Note: the PDK is modified. The flow below ran on IHP SG13G2 with a modified .lib file, in which the cells' delays, pin capacitances and power were randomly rescaled. The results are therefore not those of the original IHP SG13G2. The other PDK files (.lef, .gds, wire RC) are unchanged.

===== config.mk =====
export PLATFORM = ihp-sg13g2
export DESIGN_NAME = bv8_inv_pipe
export DESIGN_NICKNAME = d
export VERILOG_FILES = /design/src/rtl/bv8_inv_pipe.sv
export SDC_FILE = /design/constraint.sdc
export NUM_CORES = 1
export LEC_CHECK = 0
export BUFFER_PORTS_ARGS = -buffer_cell sg13g2_buf_4
export CAP_MARGIN = 20
export CORE_ASPECT_RATIO = 2
export CORE_UTILIZATION = 40
export CTS_CLUSTER_SIZE = 8
export DETAILED_ROUTE_END_ITERATION = 7
export LIB_FILES = /design/modified/sg13g2_stdcell_typ_1p20V_25C.lib
export MAX_ROUTING_LAYER = Metal4
export PLACE_DENSITY = 0.61
export SETUP_SLACK_MARGIN = 0.2
export SLEW_MARGIN = 20
export SYNTH_ARGS = -nofsm -noshare
export SYNTH_HDL_FRONTEND = slang
export SYNTH_SLANG_ARGS = --single-unit

===== constraint.sdc =====
create_clock -name in_clock -period 3.1 [get_ports in_clock]
set_input_delay 0.31 -clock in_clock [delete_from_list [all_inputs] [get_ports in_clock]]
set_output_delay 0.31 -clock in_clock [all_outputs]
set_load 0.01 [all_outputs]

===== src/rtl/bv8_inv_pipe.sv =====
// bv8_inv_pipe: three-stage GF(2^8) inverter built on a GF((2^4)^2) normal-basis tower.
// Define BV8_INV_PIPE_AFFINE_EN to add the AES affine transform after the inverse (full S-box).
module bv8_inv_pipe #(
  parameter int LANES = 4,
  parameter int TAG_W = 4
) (
  input  logic               in_clock,
  input  logic               in_reset,
  input  logic               in_valid,
  output logic               out_ready_up,
  input  logic [8*LANES-1:0] in_data,
  input  logic [TAG_W-1:0]   in_tag,
  output logic               out_valid,
  input  logic               in_ready_dn,
  output logic [8*LANES-1:0] out_data,
  output logic [TAG_W-1:0]   out_tag,
  output logic               out_busy
);
  localparam int DW = 8 * LANES;
  // GF(2^4) = GF(2)[x]/(x^4+x+1). A tower byte {hi,lo} means hi*Y + lo*Y^16 with
  // Y^2 + Y + LAMBDA = 0, so Y + Y^16 = 1 and Y*Y^16 = LAMBDA (trace(LAMBDA) = 1).
  localparam logic [3:0] LAMBDA = 4'h8;

  function automatic logic [3:0] bv4_mul(input logic [3:0] a, input logic [3:0] b);
    logic [3:0] p, s;
    p = '0;
    s = a;
    for (int i = 0; i < 4; i++) begin
      if (b[i]) p = p ^ s;
      s = {s[2:0], 1'b0} ^ (s[3] ? 4'h3 : 4'h0);
    end
    return p;
  endfunction

  function automatic logic [3:0] sq_scl(input logic [3:0] a);
    return bv4_mul(LAMBDA, bv4_mul(a, a));
  endfunction

  // a^14 is the inverse for a != 0 and collapses to 0 for a == 0.
  function automatic logic [3:0] bv4_inv(input logic [3:0] a);
    logic [3:0] a2, a4, a8;
    a2 = bv4_mul(a, a);
    a4 = bv4_mul(a2, a2);
    a8 = bv4_mul(a4, a4);
    return bv4_mul(bv4_mul(a8, a4), a2);
  endfunction

  function automatic logic [7:0] tower_mul(input logic [7:0] a, input logic [7:0] b);
    logic [3:0] t;
    t = bv4_mul(LAMBDA, bv4_mul(a[7:4] ^ a[3:0], b[7:4] ^ b[3:0]));
    return {bv4_mul(a[7:4], b[7:4]) ^ t, bv4_mul(a[3:0], b[3:0]) ^ t};
  endfunction

  // Column i of a basis-change matrix sits in bits [8i+7:8i].
  function automatic logic [7:0] apply_mat(input logic [63:0] m, input logic [7:0] x);
    logic [7:0] r;
    r = '0;
    for (int i = 0; i < 8; i++) if (x[i]) r = r ^ m[8*i +: 8];
    return r;
  endfunction

  // Forward map sends x^i to beta^i, beta being a tower root of x^8+x^4+x^3+x+1.
  function automatic logic [63:0] calc_fwd();
    logic [7:0]  beta, b2, b3, b4, b8, p;
    logic [63:0] m;
    logic        found;
    beta  = '0;
    found = 1'b0;
    for (int h = 0; h < 16; h++) begin
      for (int l = 0; l < 16; l++) begin
        p  = {h[3:0], l[3:0]};
        b2 = tower_mul(p, p);
        b3 = tower_mul(b2, p);
        b4 = tower_mul(b2, b2);
        b8 = tower_mul(b4, b4);
        if (!found && ((b8 ^ b4 ^ b3 ^ p ^ 8'h11) == 8'h00)) begin
          beta  = p;
          found = 1'b1;
        end
      end
    end
    m = '0;
    p = 8'h11;
    for (int i = 0; i < 8; i++) begin
      m[8*i +: 8] = p;
      p = tower_mul(p, beta);
    end
    return m;
  endfunction

  function automatic logic [63:0] calc_inv(input logic [63:0] fwd);
    logic [63:0] m;
    logic [7:0]  target, p;
    m = '0;
    for (int j = 0; j < 8; j++) begin
      target = 8'h01 << j;
      for (int h = 0; h < 16; h++) begin
        for (int l = 0; l < 16; l++) begin
          p = {h[3:0], l[3:0]};
          if (apply_mat(fwd, p) == target) m[8*j +: 8] = p;
        end
      end
    end
    return m;
  endfunction

`ifdef BV8_INV_PIPE_AFFINE_EN
  function automatic logic [7:0] aes_affine(input logic [7:0] x);
    return x ^ {x[6:0], x[7]} ^ {x[5:0], x[7:6]} ^ {x[4:0], x[7:5]} ^ {x[3:0], x[7:4]} ^ 8'h63;
  endfunction
`endif

  localparam logic [63:0] M_FWD = calc_fwd();
  localparam logic [63:0] M_INV = calc_inv(M_FWD);

  logic                  r_v1, r_v2, r_v3;
  logic [LANES-1:0][3:0] r_hi1, r_lo1, r_d1;
  logic [LANES-1:0][3:0] r_hi2, r_lo2, r_dinv2;
  logic [TAG_W-1:0]      r_tag1, r_tag2, r_tag3;
  logic [DW-1:0]         r_data3;
  logic [LANES-1:0][3:0] w_hi1, w_lo1, w_d1, w_dinv2;
  logic [DW-1:0]         w_data3;
  logic                  w_en1, w_en2, w_en3;

  for (genvar g = 0; g < LANES; g++) begin : g_lane
    logic [7:0] w_tw_in, w_tw_out, w_poly_out;
    assign w_tw_in    = apply_mat(M_FWD, in_data[8*g +: 8]);
    assign w_hi1[g]   = w_tw_in[7:4];
    assign w_lo1[g]   = w_tw_in[3:0];
    assign w_d1[g]    = sq_scl(w_tw_in[7:4] ^ w_tw_in[3:0]) ^ bv4_mul(w_tw_in[7:4], w_tw_in[3:0]);
    assign w_dinv2[g] = bv4_inv(r_d1[g]);
    // Inverse is the conjugate (halves swapped) scaled by 1/d.
    assign w_tw_out   = {bv4_mul(r_lo2[g], r_dinv2[g]), bv4_mul(r_hi2[g], r_dinv2[g])};
    assign w_poly_out = apply_mat(M_INV, w_tw_out);
`ifdef BV8_INV_PIPE_AFFINE_EN
    assign w_data3[8*g +: 8] = aes_affine(w_poly_out);
`else
    assign w_data3[8*g +: 8] = w_poly_out;
`endif
  end

  // Valid/ready: a beat moves across a boundary on a rising edge where the sender's valid
  // and the receiver's ready are both high; a stage loads when it is empty or its current
  // content leaves in the same cycle, so ready ripples back combinationally from in_ready_dn.
  assign w_en3 = !r_v3 || in_ready_dn;
  assign w_en2 = !r_v2 || w_en3;
  assign w_en1 = !r_v1 || w_en2;

  always_ff @(posedge in_clock) begin
    if (in_reset) begin
      r_v1    <= 1'b0;
      r_v2    <= 1'b0;
      r_v3    <= 1'b0;
      r_hi1   <= '0;
      r_lo1   <= '0;
      r_d1    <= '0;
      r_hi2   <= '0;
      r_lo2   <= '0;
      r_dinv2 <= '0;
      r_tag1  <= '0;
      r_tag2  <= '0;
      r_tag3  <= '0;
      r_data3 <= '0;
    end else begin
      if (w_en1) begin
        r_v1 <= in_valid;
        if (in_valid) begin
          r_hi1  <= w_hi1;
          r_lo1  <= w_lo1;
          r_d1   <= w_d1;
          r_tag1 <= in_tag;
        end
      end
      if (w_en2) begin
        r_v2 <= r_v1;
        if (r_v1) begin
          r_hi2   <= r_hi1;
          r_lo2   <= r_lo1;
          r_dinv2 <= w_dinv2;
          r_tag2  <= r_tag1;
        end
      end
      if (w_en3) begin
        r_v3 <= r_v2;
        if (r_v2) begin
          r_data3 <= w_data3;
          r_tag3  <= r_tag2;
        end
      end
    end
  end

  assign out_ready_up = w_en1;
  assign out_valid    = r_v3;
  assign out_data     = r_data3;
  assign out_tag      = r_tag3;
  assign out_busy     = r_v1 || r_v2 || r_v3;
endmodule


===== ihp-sg13g2_excerpts/config.mk =====
# Excerpt of ihp-sg13g2/config.mk
# The design's config.mk overrides what is set with ?=.
export DONT_USE_CELLS += \
sg13g2_lgcp_1 \
sg13g2_sighold \
sg13g2_slgcp_1 \
sg13g2_dfrbp_2
export CORE_MARGIN ?= 17.5
export PLACE_DENSITY ?= 0.65
export MIN_ROUTING_LAYER    ?= Metal2
export MAX_ROUTING_LAYER    ?= Metal5

===== ihp-sg13g2_excerpts/tech.lef =====
# Excerpt of ihp-sg13g2/lef/sg13g2_tech.lef
LAYER Metal2
  TYPE ROUTING ;
  DIRECTION VERTICAL ;
  PITCH 0.48 ;
  WIDTH 0.20 ;
END Metal2
LAYER Metal3
  TYPE ROUTING ;
  DIRECTION HORIZONTAL ;
  PITCH 0.42 ;
  WIDTH 0.20 ;
END Metal3
LAYER Metal4
  TYPE ROUTING ;
  DIRECTION VERTICAL ;
  PITCH 0.48 ;
  WIDTH 0.20 ;
END Metal4
LAYER Metal5
  TYPE ROUTING ;
  DIRECTION HORIZONTAL ;
  PITCH 0.42 ;
  WIDTH 0.20 ;
END Metal5
# Excerpt of ihp-sg13g2/lef/sg13g2_stdcell.lef
SITE CoreSite
  CLASS CORE ;
  SIZE 0.48 BY 3.78 ;
END CoreSite

===== ihp-sg13g2_excerpts/setRC.tcl =====
# Excerpt of ihp-sg13g2/setRC.tcl
# Resistance in kohm and capacitance in pF, per um of wire. Final timing uses extracted values instead.
set_layer_rc -layer Metal2 -resistance 2.53519E-03 -capacitance 1.69121E-04
set_layer_rc -layer Metal3 -resistance 1.54329E-03 -capacitance 1.82832E-04
set_layer_rc -layer Metal4 -resistance 6.31424E-04 -capacitance 1.66454E-04
set_layer_rc -layer Metal5 -resistance 6.84051E-04 -capacitance 8.57431E-05
set_wire_rc -signal -resistance 2.07259E-03 -capacitance 1.73072E-04
set_wire_rc -clock -resistance 2.48603E-03 -capacitance 1.44812E-04

===== ihp-sg13g2_excerpts/modified/cells.lib =====
/* modified .lib (not the original values) */
/* An excerpt, not the whole library; the values are the modified ones that the flow read. Cells:
   for some kinds of gate, the type with the most instances after synthesis (run 1). Some cells of
   the worst setup path after layout (run 1) are included. Delay tables are given for some arcs of
   that path, cut to the rows and columns near its slews and loads. Of an arc's conditions, only
   those that set its delay on the path are kept. Further tables are examples, with their first few
   index points only. Everything else is left out. */
/* /design/modified/sg13g2_stdcell_typ_1p20V_25C.lib (modified) */
library (sg13g2_stdcell_typ_1p20V_25C) {
  delay_model : table_lookup;
  capacitive_load_unit (1,pf);
  leakage_power_unit : "1pW";
  time_unit : "1ns";
  voltage_unit : "1V";
  input_threshold_pct_fall : 50;
  input_threshold_pct_rise : 50;
  nom_voltage : 1.2;
  output_threshold_pct_fall : 50;
  output_threshold_pct_rise : 50;
  slew_lower_threshold_pct_fall : 20;
  slew_lower_threshold_pct_rise : 20;
  slew_upper_threshold_pct_fall : 80;
  slew_upper_threshold_pct_rise : 80;
  power_lut_template (POWER_7x7ds1) {
    variable_1 : input_transition_time;
    variable_2 : total_output_net_capacitance;
  }
  lu_table_template (TIMING_DELAY_7x7ds1) {
    variable_1 : input_net_transition;
    variable_2 : total_output_net_capacitance;
  }
  power_lut_template (passive_POWER_7x1ds1) {
    variable_1 : input_transition_time;
  }
  cell (sg13g2_a21oi_1) {
    area : 9.072;
    cell_leakage_power : 112.187;
    pin (Y) {
      direction : "output";
      function : "!((A1*A2)+B1)";
      max_capacitance : 0.3;
    }
    pin (A1) {
      direction : "input";
      capacitance : 0.00265225;
    }
    pin (A2) {
      direction : "input";
      capacitance : 0.00268355;
    }
    pin (B1) {
      direction : "input";
      capacitance : 0.0025329;
    }
  }
  cell (sg13g2_a22oi_1) {
    area : 10.8486;
    pin (Y) {
      direction : "output";
      function : "!((A1*A2)+(B1*B2))";
      max_capacitance : 0.3;
      timing () {
        related_pin : "B1";
        timing_sense : negative_unate;
        timing_type : combinational;
        when : "(A1 * !A2)";
        cell_rise (TIMING_DELAY_7x7ds1) {
          index_1 ("0.0186, 0.0966");
          index_2 ("0.001, 0.0234");
          values ( \
            "0.0729756, 0.242285", \
            "0.11212, 0.288291" \
          );
        }
      }
    }
    pin (A1) {
      direction : "input";
      capacitance : 0.00273118;
    }
    pin (A2) {
      direction : "input";
      capacitance : 0.00272421;
    }
    pin (B1) {
      direction : "input";
      capacitance : 0.00267333;
    }
    pin (B2) {
      direction : "input";
      capacitance : 0.00265354;
    }
  }
  cell (sg13g2_and2_1) {
    area : 9.072;
    cell_leakage_power : 165.132;
    pin (X) {
      direction : "output";
      function : "(A*B)";
      max_capacitance : 0.3;
      timing () {
        related_pin : "A";
        timing_sense : positive_unate;
        timing_type : combinational;
        cell_rise (TIMING_DELAY_7x7ds1) {
          index_1 ("0.0186, 0.0966");
          index_2 ("0.001, 0.0234, 0.039");
          values ( \
            "0.0749162, 0.152643, 0.202027", \
            "0.111291, 0.190117, 0.239415" \
          );
        }
      }
    }
    pin (A) {
      direction : "input";
      capacitance : 0.00269511;
    }
    pin (B) {
      direction : "input";
      capacitance : 0.00268829;
    }
  }
  cell (sg13g2_buf_2) {
    area : 9.072;
    cell_leakage_power : 201.515;
    pin (X) {
      direction : "output";
      function : "A";
      max_capacitance : 0.6;
    }
    pin (A) {
      direction : "input";
      capacitance : 0.00201683;
    }
  }
  cell (sg13g2_buf_4) {
    area : 14.5152;
    pin (X) {
      direction : "output";
      function : "A";
      max_capacitance : 1.2;
      timing () {
        related_pin : "A";
        timing_sense : positive_unate;
        timing_type : combinational;
        cell_rise (TIMING_DELAY_7x7ds1) {
          index_1 ("0.0186, 0.0966");
          index_2 ("0.001, 0.0936, 0.156");
          values ( \
            "0.0970819, 0.200667, 0.260977", \
            "0.15421, 0.259415, 0.319411" \
          );
        }
      }
    }
    pin (A) {
      direction : "input";
      capacitance : 0.00285066;
    }
  }
  cell (sg13g2_dfrbpq_1) {
    area : 48.9888;
    cell_leakage_power : 454.359;
    pin (Q) {
      direction : "output";
      function : "IQ";
      max_capacitance : 0.3;
      timing () {
        related_pin : "CLK";
        timing_sense : non_unate;
        timing_type : rising_edge;
        cell_rise (TIMING_DELAY_7x7ds1) {
          index_1 ("0.0186, 0.0966, 0.174");
          index_2 ("0.001, 0.0234");
          values ( \
            "0.165691, 0.234849", \
            "0.205516, 0.275284", \
            "0.232725, 0.302365" \
          );
        }
      }
    }
    pin (CLK) {
      direction : "input";
      capacitance : 0.00276968;
      internal_power () {
        rise_power (passive_POWER_7x1ds1) {
          index_1 ("0.0186, 0.0966");
          values ( \
            "0.0123724, 0.0119398" \
          );
        }
      }
    }
    pin (D) {
      direction : "input";
      capacitance : 0.00141962;
    }
    pin (RESET_B) {
      direction : "input";
      capacitance : 0.00508666;
    }
    ff (IQ,IQN) {
      clear : "RESET_B'";
      clocked_on : "CLK";
      next_state : "D";
    }
  }
  cell (sg13g2_inv_1) {
    area : 5.4432;
    cell_leakage_power : 101.435;
    pin (Y) {
      direction : "output";
      function : "!(A)";
      max_capacitance : 0.3;
      timing () {
        related_pin : "A";
        timing_sense : negative_unate;
        timing_type : combinational;
        cell_rise (TIMING_DELAY_7x7ds1) {
          index_1 ("0.0186, 0.0966");
          index_2 ("0.001, 0.0234, 0.039");
          values ( \
            "0.0199478, 0.08235, 0.124293", \
            "0.0386384, 0.123558, 0.167172" \
          );
        }
      }
    }
    pin (A) {
      direction : "input";
      capacitance : 0.00229396;
    }
  }
  cell (sg13g2_mux2_1) {
    area : 18.144;
    cell_leakage_power : 332.558;
    pin (X) {
      direction : "output";
      function : "(!S*A0)+(S*A1)";
      max_capacitance : 0.3;
      timing () {
        related_pin : "S";
        timing_sense : positive_unate;
        timing_type : combinational;
        when : "(!A0 * A1)";
        cell_fall (TIMING_DELAY_7x7ds1) {
          index_1 ("0.0186, 0.0966");
          index_2 ("0.001, 0.0234");
          values ( \
            "0.119054, 0.191513", \
            "0.152592, 0.225302" \
          );
        }
      }
    }
    pin (A0) {
      direction : "input";
      capacitance : 0.00289177;
    }
    pin (A1) {
      direction : "input";
      capacitance : 0.00299999;
    }
    pin (S) {
      direction : "input";
      capacitance : 0.00525232;
    }
  }
  cell (sg13g2_nand2_1) {
    area : 7.2576;
    cell_leakage_power : 108.869;
    pin (Y) {
      direction : "output";
      function : "!(A*B)";
      max_capacitance : 0.3;
      internal_power () {
        related_pin : "B";
        rise_power (POWER_7x7ds1) {
          index_1 ("0.0186, 0.0966");
          index_2 ("0.001, 0.0234, 0.039");
          values ( \
            "0.00191815, 0.00206323, 0.00203896", \
            "0.00176814, 0.00192937, 0.00193448" \
          );
        }
      }
    }
    pin (A) {
      direction : "input";
      capacitance : 0.00242418;
    }
    pin (B) {
      direction : "input";
      capacitance : 0.00250162;
    }
  }
  cell (sg13g2_nand3_1) {
    area : 9.072;
    pin (Y) {
      direction : "output";
      function : "!(A*B*C)";
      max_capacitance : 0.3;
      timing () {
        related_pin : "C";
        timing_sense : negative_unate;
        timing_type : combinational;
        cell_fall (TIMING_DELAY_7x7ds1) {
          index_1 ("0.0186, 0.0966, 0.174");
          index_2 ("0.001, 0.0234");
          values ( \
            "0.0451494, 0.152085", \
            "0.0654854, 0.176773", \
            "0.0789123, 0.197645" \
          );
        }
      }
    }
    pin (A) {
      direction : "input";
      capacitance : 0.00241901;
    }
    pin (B) {
      direction : "input";
      capacitance : 0.00252797;
    }
    pin (C) {
      direction : "input";
      capacitance : 0.0025025;
    }
  }
  cell (sg13g2_nor2_1) {
    area : 7.2576;
    cell_leakage_power : 91.2159;
    pin (Y) {
      direction : "output";
      function : "!(A+B)";
      max_capacitance : 0.3;
      timing () {
        related_pin : "A";
        timing_sense : negative_unate;
        timing_type : combinational;
        cell_rise (TIMING_DELAY_7x7ds1) {
          index_1 ("0.0186, 0.0966");
          index_2 ("0.001, 0.0234");
          values ( \
            "0.049079, 0.202313", \
            "0.0767644, 0.238727" \
          );
        }
      }
    }
    pin (A) {
      direction : "input";
      capacitance : 0.0031319;
    }
    pin (B) {
      direction : "input";
      capacitance : 0.00300663;
    }
  }
  cell (sg13g2_o21ai_1) {
    area : 9.072;
    cell_leakage_power : 134.238;
    pin (Y) {
      direction : "output";
      function : "!((A1+A2)*B1)";
      max_capacitance : 0.3;
      timing () {
        related_pin : "A1";
        timing_sense : negative_unate;
        timing_type : combinational;
        cell_rise (TIMING_DELAY_7x7ds1) {
          index_1 ("0.0186, 0.0966, 0.174");
          index_2 ("0.001, 0.0234, 0.039");
          values ( \
            "0.0848887, 0.284006, 0.42035", \
            "0.121092, 0.325161, 0.461863", \
            "0.144633, 0.360382, 0.497585" \
          );
        }
      }
    }
    pin (A1) {
      direction : "input";
      capacitance : 0.00300068;
    }
    pin (A2) {
      direction : "input";
      capacitance : 0.00297313;
    }
    pin (B1) {
      direction : "input";
      capacitance : 0.00285657;
    }
  }
  cell (sg13g2_or2_1) {
    area : 9.072;
    cell_leakage_power : 113.746;
    pin (X) {
      direction : "output";
      function : "(A+B)";
      max_capacitance : 0.3;
      timing () {
        related_pin : "A";
        timing_sense : positive_unate;
        timing_type : combinational;
        cell_rise (TIMING_DELAY_7x7ds1) {
          index_1 ("0.0186, 0.0966, 0.174");
          index_2 ("0.001, 0.0234");
          values ( \
            "0.043966, 0.095426", \
            "0.0729537, 0.124822", \
            "0.0916477, 0.144194" \
          );
        }
      }
    }
    pin (A) {
      direction : "input";
      capacitance : 0.00209844;
    }
    pin (B) {
      direction : "input";
      capacitance : 0.00195255;
    }
  }
  cell (sg13g2_tiehi) {
    area : 7.2576;
    cell_leakage_power : 76.0666;
    pin (L_HI) {
      direction : "output";
      function : "1";
    }
  }
  cell (sg13g2_xnor2_1) {
    area : 14.5152;
    cell_leakage_power : 220.087;
    pin (Y) {
      direction : "output";
      function : "!(A^B)";
      max_capacitance : 0.3;
      timing () {
        related_pin : "B";
        timing_sense : non_unate;
        timing_type : combinational;
        cell_rise (TIMING_DELAY_7x7ds1) {
          index_1 ("0.174, 0.3294, 0.6408");
          index_2 ("0.001, 0.0234, 0.039, 0.0648");
          values ( \
            "0.0773453, 0.207913, 0.283677, 0.407145", \
            "0.0972826, 0.257713, 0.340471, 0.467415", \
            "0.124361, 0.334048, 0.435171, 0.578989" \
          );
        }
      }
      internal_power () {
        related_pin : "B";
        rise_power (POWER_7x7ds1) {
          index_1 ("0.0186, 0.0966");
          index_2 ("0.001, 0.0234, 0.039");
          values ( \
            "0.00532962, 0.00530747, 0.00518656", \
            "0.0051037, 0.00520933, 0.00518366" \
          );
        }
      }
    }
    pin (A) {
      direction : "input";
      capacitance : 0.00455365;
    }
    pin (B) {
      direction : "input";
      capacitance : 0.00412153;
    }
  }
}

# results with the modified .lib
[Use of the excerpt's cells after synthesis (run 1)]
Instances and area
  nand2_1: count 272, total area 1974.1 µm²
  xnor2_1: count 182, total area 2641.8 µm²
  a21oi_1: count 173, total area 1569.5 µm²
  nor2_1: count 173, total area 1255.6 µm²
  dfrbpq_1: count 143, total area 7005.4 µm²
  o21ai_1: count 101, total area 916.3 µm²
  buf_2: count 100, total area 907.2 µm²
  a22oi_1: count 43, total area 466.5 µm²
  nand3_1: count 42, total area 381.0 µm²
  mux2_1: count 35, total area 635.0 µm²
  inv_1: count 30, total area 163.3 µm²
  buf_4: count 20, total area 290.3 µm²
  and2_1: count 12, total area 108.9 µm²
  or2_1: count 12, total area 108.9 µm²
  tiehi: count 1, total area 7.3 µm²
  other types (20): count 396, total area 4450.7 µm²
  all cells: count 1735, total area 22881.6 µm²

[Slew, load and delay along the final worst setup path (run 1)]
With extracted wires. A load is pins plus wire; the timer also models wire resistance, so a delay can differ from the table's value at that load.
Start of the path
  path type: input -> register
  arrival at the input port: 0.3100 ns
Arcs
  buf_4: arc A to X, edges rise to rise, input wire delay 0.0000 ns, input transition 0.0001 ns, fanout 3, output load 0.0149 pF, cell delay 0.0990 ns
  xnor2_1: arc A to Y, edges rise to rise, input wire delay 0.0002 ns, input transition 0.0422 ns, fanout 6, output load 0.0349 pF, cell delay 0.2172 ns
  xnor2_1: arc B to Y, edges rise to rise, input wire delay 0.0009 ns, input transition 0.2544 ns, fanout 8, output load 0.0336 pF, cell delay 0.2855 ns
  xor2_1: arc B to X, edges rise to rise, input wire delay 0.0002 ns, input transition 0.2634 ns, fanout 2, output load 0.0078 pF, cell delay 0.1540 ns
  buf_1: arc A to X, edges rise to rise, input wire delay 0.0000 ns, input transition 0.0892 ns, fanout 8, output load 0.0421 pF, cell delay 0.2711 ns
  mux2_2: arc S to X, edges rise to fall, input wire delay 0.0011 ns, input transition 0.2420 ns, fanout 1, output load 0.0053 pF, cell delay 0.2590 ns
  a22oi_1: arc B1 to Y, edges fall to rise, input wire delay 0.0000 ns, input transition 0.0474 ns, fanout 1, output load 0.0035 pF, cell delay 0.1063 ns
  nand3_1: arc C to Y, edges rise to fall, input wire delay 0.0000 ns, input transition 0.0924 ns, fanout 1, output load 0.0078 pF, cell delay 0.0983 ns
  mux2_1: arc S to X, edges fall to fall, input wire delay 0.0001 ns, input transition 0.0762 ns, fanout 1, output load 0.0061 pF, cell delay 0.1604 ns
  a21oi_2: arc A2 to Y, edges fall to rise, input wire delay 0.0000 ns, input transition 0.0470 ns, fanout 1, output load 0.0018 pF, cell delay 0.0813 ns
End of the path
  arrival: 2.0446 ns
  data required time: 3.3500 ns
  slack: 1.3053 ns

# results with the modified .lib
==> flow_metrics.py, run 1 <==
metrics = {
    "logic_synthesis": {
        "ys_ff_latch": 143,
        "synth_seq_area_share_pct": 30.6,
        "synth_cells": 1735,
        "synth_area_sq_mm": 0.0229,
        "syn_area_per_cell_sq_um": 13.2,
        "yosys_warnings": 1,
        "synth_cell_type_count": 35,
    },
    "clock_network": {
        "clk_path_buf_depth": 3,
        "cts_tree": "done",
        "clock_sinks": 143,
        "clk_latency_ns": 0.39,
        "clockRootBuffer": "buf_16",
        "holdBufCountCts": 0,
        "cts_inserted_buffers": 49,
        "htreeDepth": 5,
        "post-cts-setup-buffers": 0,
        "clkTransAtPathRegs_ns": 0.03,
        "cts_resized": 0,
    },
    "setup_path": {
        "cpMaxStageDelayCell": "xnor2_1",
        "criticalPathCategory": "primary input to flip-flop",
        "start_kind": "primary input",
        "crit_top_cell": "xnor2_1",
        "path_cells": "buf_4 > xnor2_1 > xnor2_1 > xor2_1 > buf_1 > mux2_2 > a22oi_1 > nand3_1 > mux2_1 > a21oi_2",
        "cp.required_ns": 3.35,
        "end_kind": "flip-flop",
        "cp_max_fo": 8,
        "cp_top_family": "XOR/XNOR gates",
        "worstPathArrival_ns": 2.04,
        "worstPathBufferInverterCount": 2,
        "slowest_delay_ns": 0.29,
    },
    "power_and_ir_drop": {
        "p_per_area_mw_per_mm2": 267,
        "p_leak_nw": 2560,
        "p_total_w": 0.00702,
        "ir_drop_uv": 7540,
    },
    "routing": {
        "routedWlPerCell_um": 20.1,
        "routed_wl_um": 39400,
        "ant_nets": 0,
        "drc_errors": 0,
        "dr.pass1.iters": 4,
        "drt_iter0_markers": 614,
        "dr_total_vias": 11200,
        "avgViaCountPerCell": 5.70,
    },
    "finish": {
        "layout.cells.non_filler": 1959,
        "final_common_cell": "nand2_1",
        "final_cell_mix": "nand2_1 (272), xnor2_1 (182), nor2_1 (173), a21oi_1 (173), buf_1 (156)",
        "fin_area_sq_mm": 0.0263,
        "drive_above_1_share_pct": 7.81,
        "area_delta_synth_final_pct": 15.0,
        "fin_nets": 1986,
        "diodes": 0,
    },
    "timing": {
        "tns_ns": 0,
        "hold_viol_final": 0,
        "setup_ws_ns": 1.31,
        "max_clock_freq_mhz": 557,
        "final.min_clock_period_ns": 1.79,
        "maxSlewHeadroom_pct": 84.5,
        "finalSetupViolations": 0,
        "fin_skew_ns": 0.00769,
        "drv_fanout": 1,
        "worst_pin_slew_ns": 0.389,
        "rsz0062_at_grt": "false",
        "drv_slew": 0,
        "period_share_pct": 57.9,
    },
    "floorplan": {
        "initial_core_util_pct": 40.4,
        "core_sq_mm": 0.0567,
        "io_pins": 79,
        "fp.dieH_um": 373,
        "die_w_um": 204,
        "num_rows": 89,
        "die-area_sq_mm": 0.0762,
        "taps": 0,
    },
    "global_route": {
        "antenna_found_initial": 0,
        "overflow": 0,
        "grt_pass1_vias": 11200,
        "grt_max_degree": 17,
        "grt_pass1_wl_um": 65200,
        "grtUsageTotal_pct": 9.70,
    },
    "outcome": {
        "outcome": "finished with violations",
        "violations": "max-fanout violations",
    },
    "place": {
        "dp_hpwl_um": 31100,
        "pre_cts_ws_ns": 0.918,
        "globalplace.congestion": 0.603,
        "place_area_sq_mm": 0.0239,
        "placedCellCount": 1895,
        "io_buffer_count": 78,
    },
    "flow_run": {
        "max_cap_violations": 0,
    },
    "min_path": {
        "hp-class": "primary input to flip-flop",
    },
}
-- power breakdown --
part / switching, W / internal (W)
clock network: 0.000720 / 0.00243
logic: 0.000495 / 0.000349
registers: 0.0000611 / 0.00296
-- worst paths after layout --
path / start / slack, ns / endpoint / depth (start not counted)
worst max-delay path: in_data[20] / 1.31 / r_d1[8] / 10
worst min-delay path: in_tag[2] / 0.12 / r_tag1[2] / 3
worst max register to register: r_dinv2[6] / 1.32 / out_data[12] / 10
worst min register to register: out_data[3] / 0.29 / out_data[3] / 2
-- cell type report --
class	count	area, sq um
Fill cell	3567	30400
Timing Repair Buffer	236	2280
Multi-Input combinational cell	1339	13400
Sequential cell	143	7010
Inverter	34	192
Tie cell	143	1040
Clock buffer	64	2440
-- logic make-up after synthesis --
family	synth area share, %
buf+inv	11.0
mux	2.95
simple gates	25.1
flops	30.6
xor+xnor	16.3
compound gates	14.0
other cells	0.0317
-- layer usage --
metal	wire length, um	global-route usage (%)
Metal3	16200	10.1
Metal2	22200	18.7
Metal4	1070	0.128
Metal5	0	-
-- stage by stage --
stage / hold WS [ns] / util, %
floorplan: 0.281 / -
global placement: 0.279 / 42.1
detailed placement: 0.282 / 42.1
CTS: 0.0722 / 46.4
global route: 0.0671 / 46.4
finish: 0.119 / 46.4
-- synthesized netlist by cell type, drive strengths merged --
cell / instances / area share (%)
nand2: 272 / 8.6
buf: 218 / 10
xnor2: 182 / 12
a21oi: 174 / 6.9
nor2: 173 / 5.5
dfrbpq: 143 / 31
o21ai: 101 / 4.0
xor2: 75 / 4.8
nor3: 59 / 2.3
nand2b: 52 / 2.1
nor2b: 51 / 2.0
a22oi: 43 / 2.0
nand3: 42 / 1.7
mux2: 37 / 2.9
inv: 34 / 0.84
nand4: 17 / 0.81
a221oi: 13 / 0.82
or2: 13 / 0.52
and2: 12 / 0.48
or3: 9 / 0.51
and3: 6 / 0.33
a21o: 3 / 0.17
nand3b: 3 / 0.17
nor4: 1 / 0.048
or4: 1 / 0.063
tiehi: 1 / 0.032
-- state kept, by name, indices dropped and copies added, names as in the netlist --
| register | count |
|---|---|
| out_data | 32 |
| r_d1 | 16 |
| r_dinv2 | 16 |
| r_hi1 | 16 |
| r_hi2 | 16 |
| r_lo1 | 16 |
| r_lo2 | 16 |
| out_tag | 4 |
| r_tag1 | 4 |
| r_tag2 | 4 |
| out_valid | 1 |
| r_v1 | 1 |
| r_v2 | 1 |
-- worst register-to-register path, stage by stage (launching register included) --
cell and delay [ns]:
dfrbpq_1 0.22, buf_1 0.20, buf_1 0.23, nor2_1 0.09, o21ai_1 0.11, nand4_1 0.11, xnor2_1 0.17, or2_1 0.11
a21oi_1 0.16, o21ai_1 0.13, a21oi_1 0.10
(Power assumes the default switching activity.)
==> inputs of run 2 (changes only) <==
--- a/config.mk
+++ b/config.mk
@@ -5,6 +5,7 @@
 export SDC_FILE = /design/constraint.sdc
 export NUM_CORES = 1
 export LEC_CHECK = 0
+export ABC_AREA = 1
 export BUFFER_PORTS_ARGS = -buffer_cell sg13g2_buf_4
 export CAP_MARGIN = 20
 export CORE_ASPECT_RATIO = 2
@@ -13,7 +14,7 @@
 export DETAILED_ROUTE_END_ITERATION = 7
 export LIB_FILES = /design/modified/sg13g2_stdcell_typ_1p20V_25C.lib
 export MAX_ROUTING_LAYER = Metal4
-export PLACE_DENSITY = 0.61
+export PLACE_DENSITY = 0.64
 export SETUP_SLACK_MARGIN = 0.2
 export SLEW_MARGIN = 20
 export SYNTH_ARGS = -nofsm -noshare
==> constraint.sdc (replaced) <==
create_clock -name in_clock -period 1.59 [get_ports in_clock]
set_input_delay 0.159 -clock in_clock [delete_from_list [all_inputs] [get_ports in_clock]]
set_output_delay 0.159 -clock in_clock [all_outputs]
set_load 0.01 [all_outputs]
# results with the modified .lib
==> run 2 against run 1 <==
Compared with the run above: the run still ends with max-fanout violations unresolved; sequential share of layout area up 2.1 points; total power up 100%; via count down 19%; hold slack worse by 0.071 ns; area after synthesis down 12%; synthesized cell count down 12%; clock-buffer cell count unchanged; clock skew up 0.0054 ns; cell count down 7.0%; critical path type unchanged; largest power group unchanged.
==> flow_metrics.py, run 2 <==
metrics = {
    "finish": {
        "fill_cells": 3003,
        "final_cell_mix": "nand2_1 (368), inv_1 (262), xnor2_1 (207)",
        "largest_reg_flops": 32,
        "diodes": 0,
        "fin_area_sq_mm": 0.0245,
        "area_delta_synth_final_pct": 22.3,
        "final_core_util_pct": 49.4,
        "fin_nets": 1849,
        "final_common_cell": "nand2_1",
        "multi_input_area_sq_mm": 0.0105,
        "seq_area_sq_mm": 0.00703,
        "drive_above_1_share_pct": 10.8,
    },
    "routing": {
        "route.metal4.wl_um": 610,
        "ant_nets": 0,
        "drt_iter0_markers": 344,
        "dr_total_vias": 9061,
        "routed_wl_um": 32400,
        "routedWlPerCell_um": 17.8,
        "wl_metal3_um": 13200,
        "avgViaCountPerCell": 4.97,
        "drc_errors": 0,
        "wl_metal2_um": 18600,
        "dr.pass1.iters": 4,
    },
    "place": {
        "io_buffer_count": 78,
        "dp_hpwl_um": 25900,
        "pre_cts_ws_ns": 0.156,
        "globalplace.congestion": 0.599,
        "place_area_sq_mm": 0.0219,
    },
    "setup_path": {
        "cpMaxStageDelayCell": "dlygate4sd3_1",
        "worstPathBufferInverterCount": 4,
        "cp_top_family": "buffers and inverters",
        "path_cells": "dlygate4sd3_1 > buf_8 > xor2_1 > buf_2 > xnor2_1 > nand2_2 > nand2_2 > o21ai_1 > xor2_1 > nand2_1 > nand3_1 > nand2b_2 > inv_2",
        "crit_start": "in_data[2]",
        "r2r_start": "out_valid",
        "cp_max_fo": 7,
        "criticalPathCategory": "primary input to flip-flop",
        "cp.required_ns": 1.86,
        "start_kind": "primary input",
        "worstPathArrival_ns": 1.66,
        "end_kind": "flip-flop",
        "slowest_delay_ns": 0.51,
    },
    "logic_synthesis": {
        "yosysTopAreaCell": "dfrbpq_1",
        "syn_area_per_cell_sq_um": 13.1,
        "synthSimpleGateAreaFrac_pct": 20.0,
        "yosys.area.top_type_share_pct": 35.0,
        "synth-main-ff-cell": "dfrbpq_1",
        "synth_compound_area_share_pct": 10.5,
        "synth_xor_area_share_pct": 21.1,
        "synthTopCellsByArea": "dfrbpq_1 (35%), xnor2_1 (15%), nand2_1 (13%)",
        "synth_seq_area_share_pct": 35.0,
        "synth_mux_area_share_pct": 0.543,
        "yosys.cell_count.top_type": "nand2_1",
        "synth_cell_type_count": 23,
        "synth_common_cells": "nand2_1 (369), inv_1 (262), xnor2_1 (207)",
        "synth_cells": 1534,
        "synth_area_sq_mm": 0.0200,
        "yosys_warnings": 1,
        "ys_ff_latch": 143,
        "synth_comb_area_leader": "XOR/XNOR gates",
    },
    "floorplan": {
        "num_rows": 83,
        "die-area_sq_mm": 0.0679,
        "initial_core_util_pct": 40.4,
        "die_w_um": 193,
        "io_pins": 79,
        "fp.dieH_um": 351,
        "core_sq_mm": 0.0495,
        "taps": 0,
    },
    "global_route": {
        "grt_pass1_wl_um": 53900,
        "antenna_found_initial": 0,
        "top_usage_layer": "Metal2",
        "gr-usage-metal2_pct": 17.2,
        "gr-usage-metal4_pct": 0.0382,
        "grt_pass1_vias": 9264,
        "overflow": 0,
        "grt_max_degree": 17,
        "grtUsageTotal_pct": 9.07,
        "grt_use_metal3_pct": 9.83,
    },
    "timing": {
        "fin_skew_ns": 0.0131,
        "max_clock_freq_mhz": 723,
        "rsz0062_at_grt": "true",
        "tns_ns": 0,
        "drv_fanout": 1,
        "finalSetupViolations": 0,
        "drv_slew": 0,
        "setup_ws_ns": 0.206,
        "final.min_clock_period_ns": 1.38,
        "maxSlewHeadroom_pct": 90.5,
        "hold_viol_final": 0,
        "period_share_pct": 87.0,
        "worst_pin_slew_ns": 0.238,
    },
    "clock_network": {
        "cts_inserted_buffers": 49,
        "clockRootBuffer": "buf_16",
        "clk_latency_ns": 0.40,
        "clkTransAtPathRegs_ns": 0.03,
        "clock_sinks": 143,
        "cts_tree": "done",
        "clk_path_buf_depth": 3,
        "htreeDepth": 5,
    },
    "power_and_ir_drop": {
        "p_per_area_mw_per_mm2": 582,
        "p_leak_nw": 2170,
        "ir_drop_uv": 22400,
    },
    "flow_run": {
        "max_cap_violations": 0,
    },
    "min_path": {
        "hp-class": "primary input to flip-flop",
        "worstHoldStart": "in_data[18]",
    },
    "outcome": {
        "violations": "max-fanout violations",
        "outcome": "finished with violations",
    },
}
[run 2: area by class of cell]
type	instances	area share [%]
repair buffers	190	8.45
inverters	267	5.97
multi-input cells	1015	42.7
flip-flops and latches	143	28.7
tie cells	143	4.24
clock buffers	64	9.97
[run 2: power breakdown]
| part | switching [W] | internal [W] |
|---|---|---|
| registers | 0.000165 | 0.00589 |
| clock network | 0.00139 | 0.00474 |
| logic | 0.00115 | 0.000900 |
[run 2: what timing repair did]
action                                  CTS  global route
endpoints found under the hold margin     2             0
pin swaps                                 0             8
setup buffers                             0             9
hold buffers                              2             0
resized for setup                         1            29
endpoints found under the setup margin    1            39
[run 2: metal layers]
layer / up-vias / part of all wire (%)
Metal3: 99 / 41
Metal1: 5157 / -
Metal4: 0 / 1.9
Metal2: 3805 / 57
Metal5: - / 0
[run 2: worst min-delay path, stage by stage]
cell and delay, ns:
buf_4 0.11, nand2_1 0.04, o21ai_1 0.05, nand2_1 0.03
inv_1 0.02
[run 2: cell families after synthesis]
| logic type | count (synthesis) |
|---|---|
| xor+xnor | 291 |
| buf+inv | 375 |
| simple gates | 513 |
| other cells | 1 |
| flops | 143 |
| compound gates | 205 |
| mux | 6 |
[run 2: final timing paths]
kind                 end  slack [ns]  cells past startpoint
max              r_d1[1]        0.21                     13
max reg2reg    r_tag1[0]        0.29                     11
min reg2reg  out_data[1]        0.33                      3
min             r_hi1[9]        0.05                      5
[run 2: metrics by stage]
stage	power, W	std cells	hold slack (ns)
2_1_floorplan	0.00766	1676	0.277
3_3_place_gp	0.00808	1747	0.321
3_5_place_dp	0.00813	1747	0.322
4_1_cts	0.0143	1813	0.0193
5_1_grt	0.0148	1822	0.0126
6_report	0.0142	1822	0.0479
==> inputs of run 3 (changes only) <==
--- a/config.mk
+++ b/config.mk
@@ -5,7 +5,6 @@
 export SDC_FILE = /design/constraint.sdc
 export NUM_CORES = 1
 export LEC_CHECK = 0
-export ABC_AREA = 1
 export BUFFER_PORTS_ARGS = -buffer_cell sg13g2_buf_4
 export CAP_MARGIN = 20
 export CORE_ASPECT_RATIO = 2
# results with the modified .lib
==> run 3 against run 2 <==
Compared with the run above: the run still ends with max-fanout violations unresolved; non-clock buffer count increased by 152; critical path depth is 5 lower; maximum frequency shrank 5.9%; design area increased by 13%; sequential power down 2%; clock skew fell by 0.0043 ns; first-iteration DRC count up 75%; register-to-register slack got worse by 0.17 ns; sequential cell count stayed put; largest power group unchanged.
==> flow_metrics.py, run 3 (synthesis gave the netlist of run 1 again) <==
metrics = {
    "power_and_ir_drop": {
        "power_switching_w": 0.00251,
        "switching_share_pct": 18.1,
        "pwr-share-seq_pct": 42.7,
        "internal-power_w": 0.0113,
        "ir_drop_uv": 7320,
        "p_leak_nw": 2480,
        "p_per_area_mw_per_mm2": 499,
        "clockPowerShare_pct": 44.3,
        "combPwrFrac_pct": 13.0,
    },
    "min_path": {
        "hp-class": "primary input to flip-flop",
        "worstHoldStart": "in_ready_dn",
        "worst_hold_path.endpoint": "out_valid",
        "holdPathStages": 3,
    },
    "finish": {
        "layout.cells.non_filler": 2065,
        "multi_input_area_sq_mm": 0.0135,
        "final_cell_mix": "nand2_1 (269), buf_1 (194), xnor2_1 (182)",
        "fin_nets": 2092,
        "drive_above_1_share_pct": 12.7,
        "final_common_cell": "nand2_1",
        "area_delta_synth_final_pct": 21.1,
        "final_core_util_pct": 48.9,
        "diodes": 0,
        "fill_cells": 3476,
        "seq_area_sq_mm": 0.00705,
        "largest_reg_flops": 32,
    },
    "place": {
        "io_buffer_count": 78,
        "placedCellCount": 1963,
        "dp_hpwl_um": 32000,
        "globalplace.congestion": 0.611,
    },
    "routing": {
        "dr_total_vias": 11500,
        "dr.pass1.iters": 5,
        "drc_errors": 0,
        "routedWlPerCell_um": 19.7,
        "drt_iter0_markers": 603,
        "ant_nets": 0,
        "avgViaCountPerCell": 5.56,
        "routed_wl_um": 40600,
    },
    "setup_path": {
        "end_kind": "flip-flop",
        "criticalPathCategory": "flip-flop to flip-flop",
        "r2r_slack_ns": 0.12,
        "r2r_start": "r_lo2[14]",
        "r2r_cells": 8,
        "cp.required_ns": 1.83,
        "worstPathArrival_ns": 1.72,
        "start_kind": "flip-flop",
        "rr_endpoint": "out_data[28]",
        "cp_max_fo": 6,
    },
    "floorplan": {
        "fp.dieH_um": 373,
        "core_sq_mm": 0.0567,
        "taps": 0,
        "io_pins": 79,
        "num_rows": 89,
        "die-area_sq_mm": 0.0762,
        "die_w_um": 204,
        "initial_core_util_pct": 40.4,
    },
    "clock_network": {
        "cts_inserted_buffers": 49,
        "clockRootBuffer": "buf_16",
        "clk_path_buf_depth": 3,
        "cts_tree": "done",
        "htreeDepth": 5,
        "clock_sinks": 143,
        "clkTransAtPathRegs_ns": 0.03,
        "clk_latency_ns": 0.39,
    },
    "flow_run": {
        "max_cap_violations": 0,
    },
    "timing": {
        "worst_pin_slew_ns": 0.287,
        "maxSlewHeadroom_pct": 88.6,
        "hold_viol_final": 0,
        "drv_fanout": 1,
        "period_share_pct": 92.5,
        "tns_ns": 0,
        "finalSetupViolations": 0,
        "rsz0062_at_grt": "true",
        "whs_ns": 0.0654,
        "drv_slew": 0,
        "max_clock_freq_mhz": 680,
        "fin_skew_ns": 0.00877,
        "final.min_clock_period_ns": 1.47,
    },
    "global_route": {
        "antenna_found_initial": 0,
        "grt_max_degree": 17,
        "grt_pass1_vias": 11600,
        "grt_pass1_wl_um": 67700,
        "grtUsageTotal_pct": 10.0,
        "overflow": 0,
    },
    "outcome": {
        "outcome": "finished with violations",
        "violations": "max-fanout violations",
    },
}
run 3: final cells by class:
type,count,share of cell area (%)
clock buffers,64,8.80
inverters,34,0.694
multi-input cells,1339,48.6
flip-flops and latches,143,25.4
tie cells,143,3.74
repair buffers,342,12.8
run 3: through the flow:
| step | worst slack [ns] | area [sq um] | total power, W |
|---|---|---|---|
| 6_report | 0.119 | 27700 | 0.0138 |
| 5_1_grt | -0.00342 | 27700 | 0.0143 |
| 4_1_cts | 0.124 | 27300 | 0.0138 |
| 3_5_place_dp | -0.0146 | 24400 | 0.00764 |
| 3_3_place_gp | 0.0349 | 24400 | 0.00758 |
| 2_1_floorplan | 0.0179 | 24000 | 0.00732 |
run 3: critical path: stages, from the launching register on:
cell      delay, ns
dfrbpq_2       0.22
buf_8          0.12
mux2_1         0.13
a22oi_1        0.16
xnor2_1        0.19
nor2b_1        0.17
mux2_1         0.15
o21ai_1        0.09
a21oi_1        0.09
run 3: timing repair:
action                     CTS  global route
hold endpoints to repair     7             0
hold buffers                 6             0
resized for setup           51            64
setup endpoints to repair   73           106
setup buffers               14            18
pin swaps                   21            52
run 3: power by group through the flow:
stage	Combinational, W	Sequential (W)	Clock (W)
after floorplan	0.00146	0.00585	0
after global placement	0.00164	0.00594	0
after detailed placement	0.00168	0.00595	0
after CTS	0.00174	0.00591	0.00620
after global routing	0.00203	0.00594	0.00637
final	0.00179	0.00591	0.00612
run 3: per-layer routing:
layer	vias up	routed length, um	track usage, %
Metal5	-	0	-
Metal2	5044	23600	19.5
Metal1	6266	-	-
Metal3	172	16200	10.4
Metal4	0	814	0.0583
run 3: worst max-delay path by stage:
stage / startpoint / end / slack [ns] / cells past startpoint
floorplan: in_data[22] / r_d1[8] / 0.02 / 12
global placement: in_data[20] / r_d1[11] / 0.03 / 10
detailed placement: in_data[20] / r_d1[11] / -0.01 / 10
CTS: r_dinv2[15] / out_data[29] / 0.12 / 9
global route: r_dinv2[15] / out_data[29] / -0.003 / 9
finish: r_lo2[14] / out_data[28] / 0.12 / 8
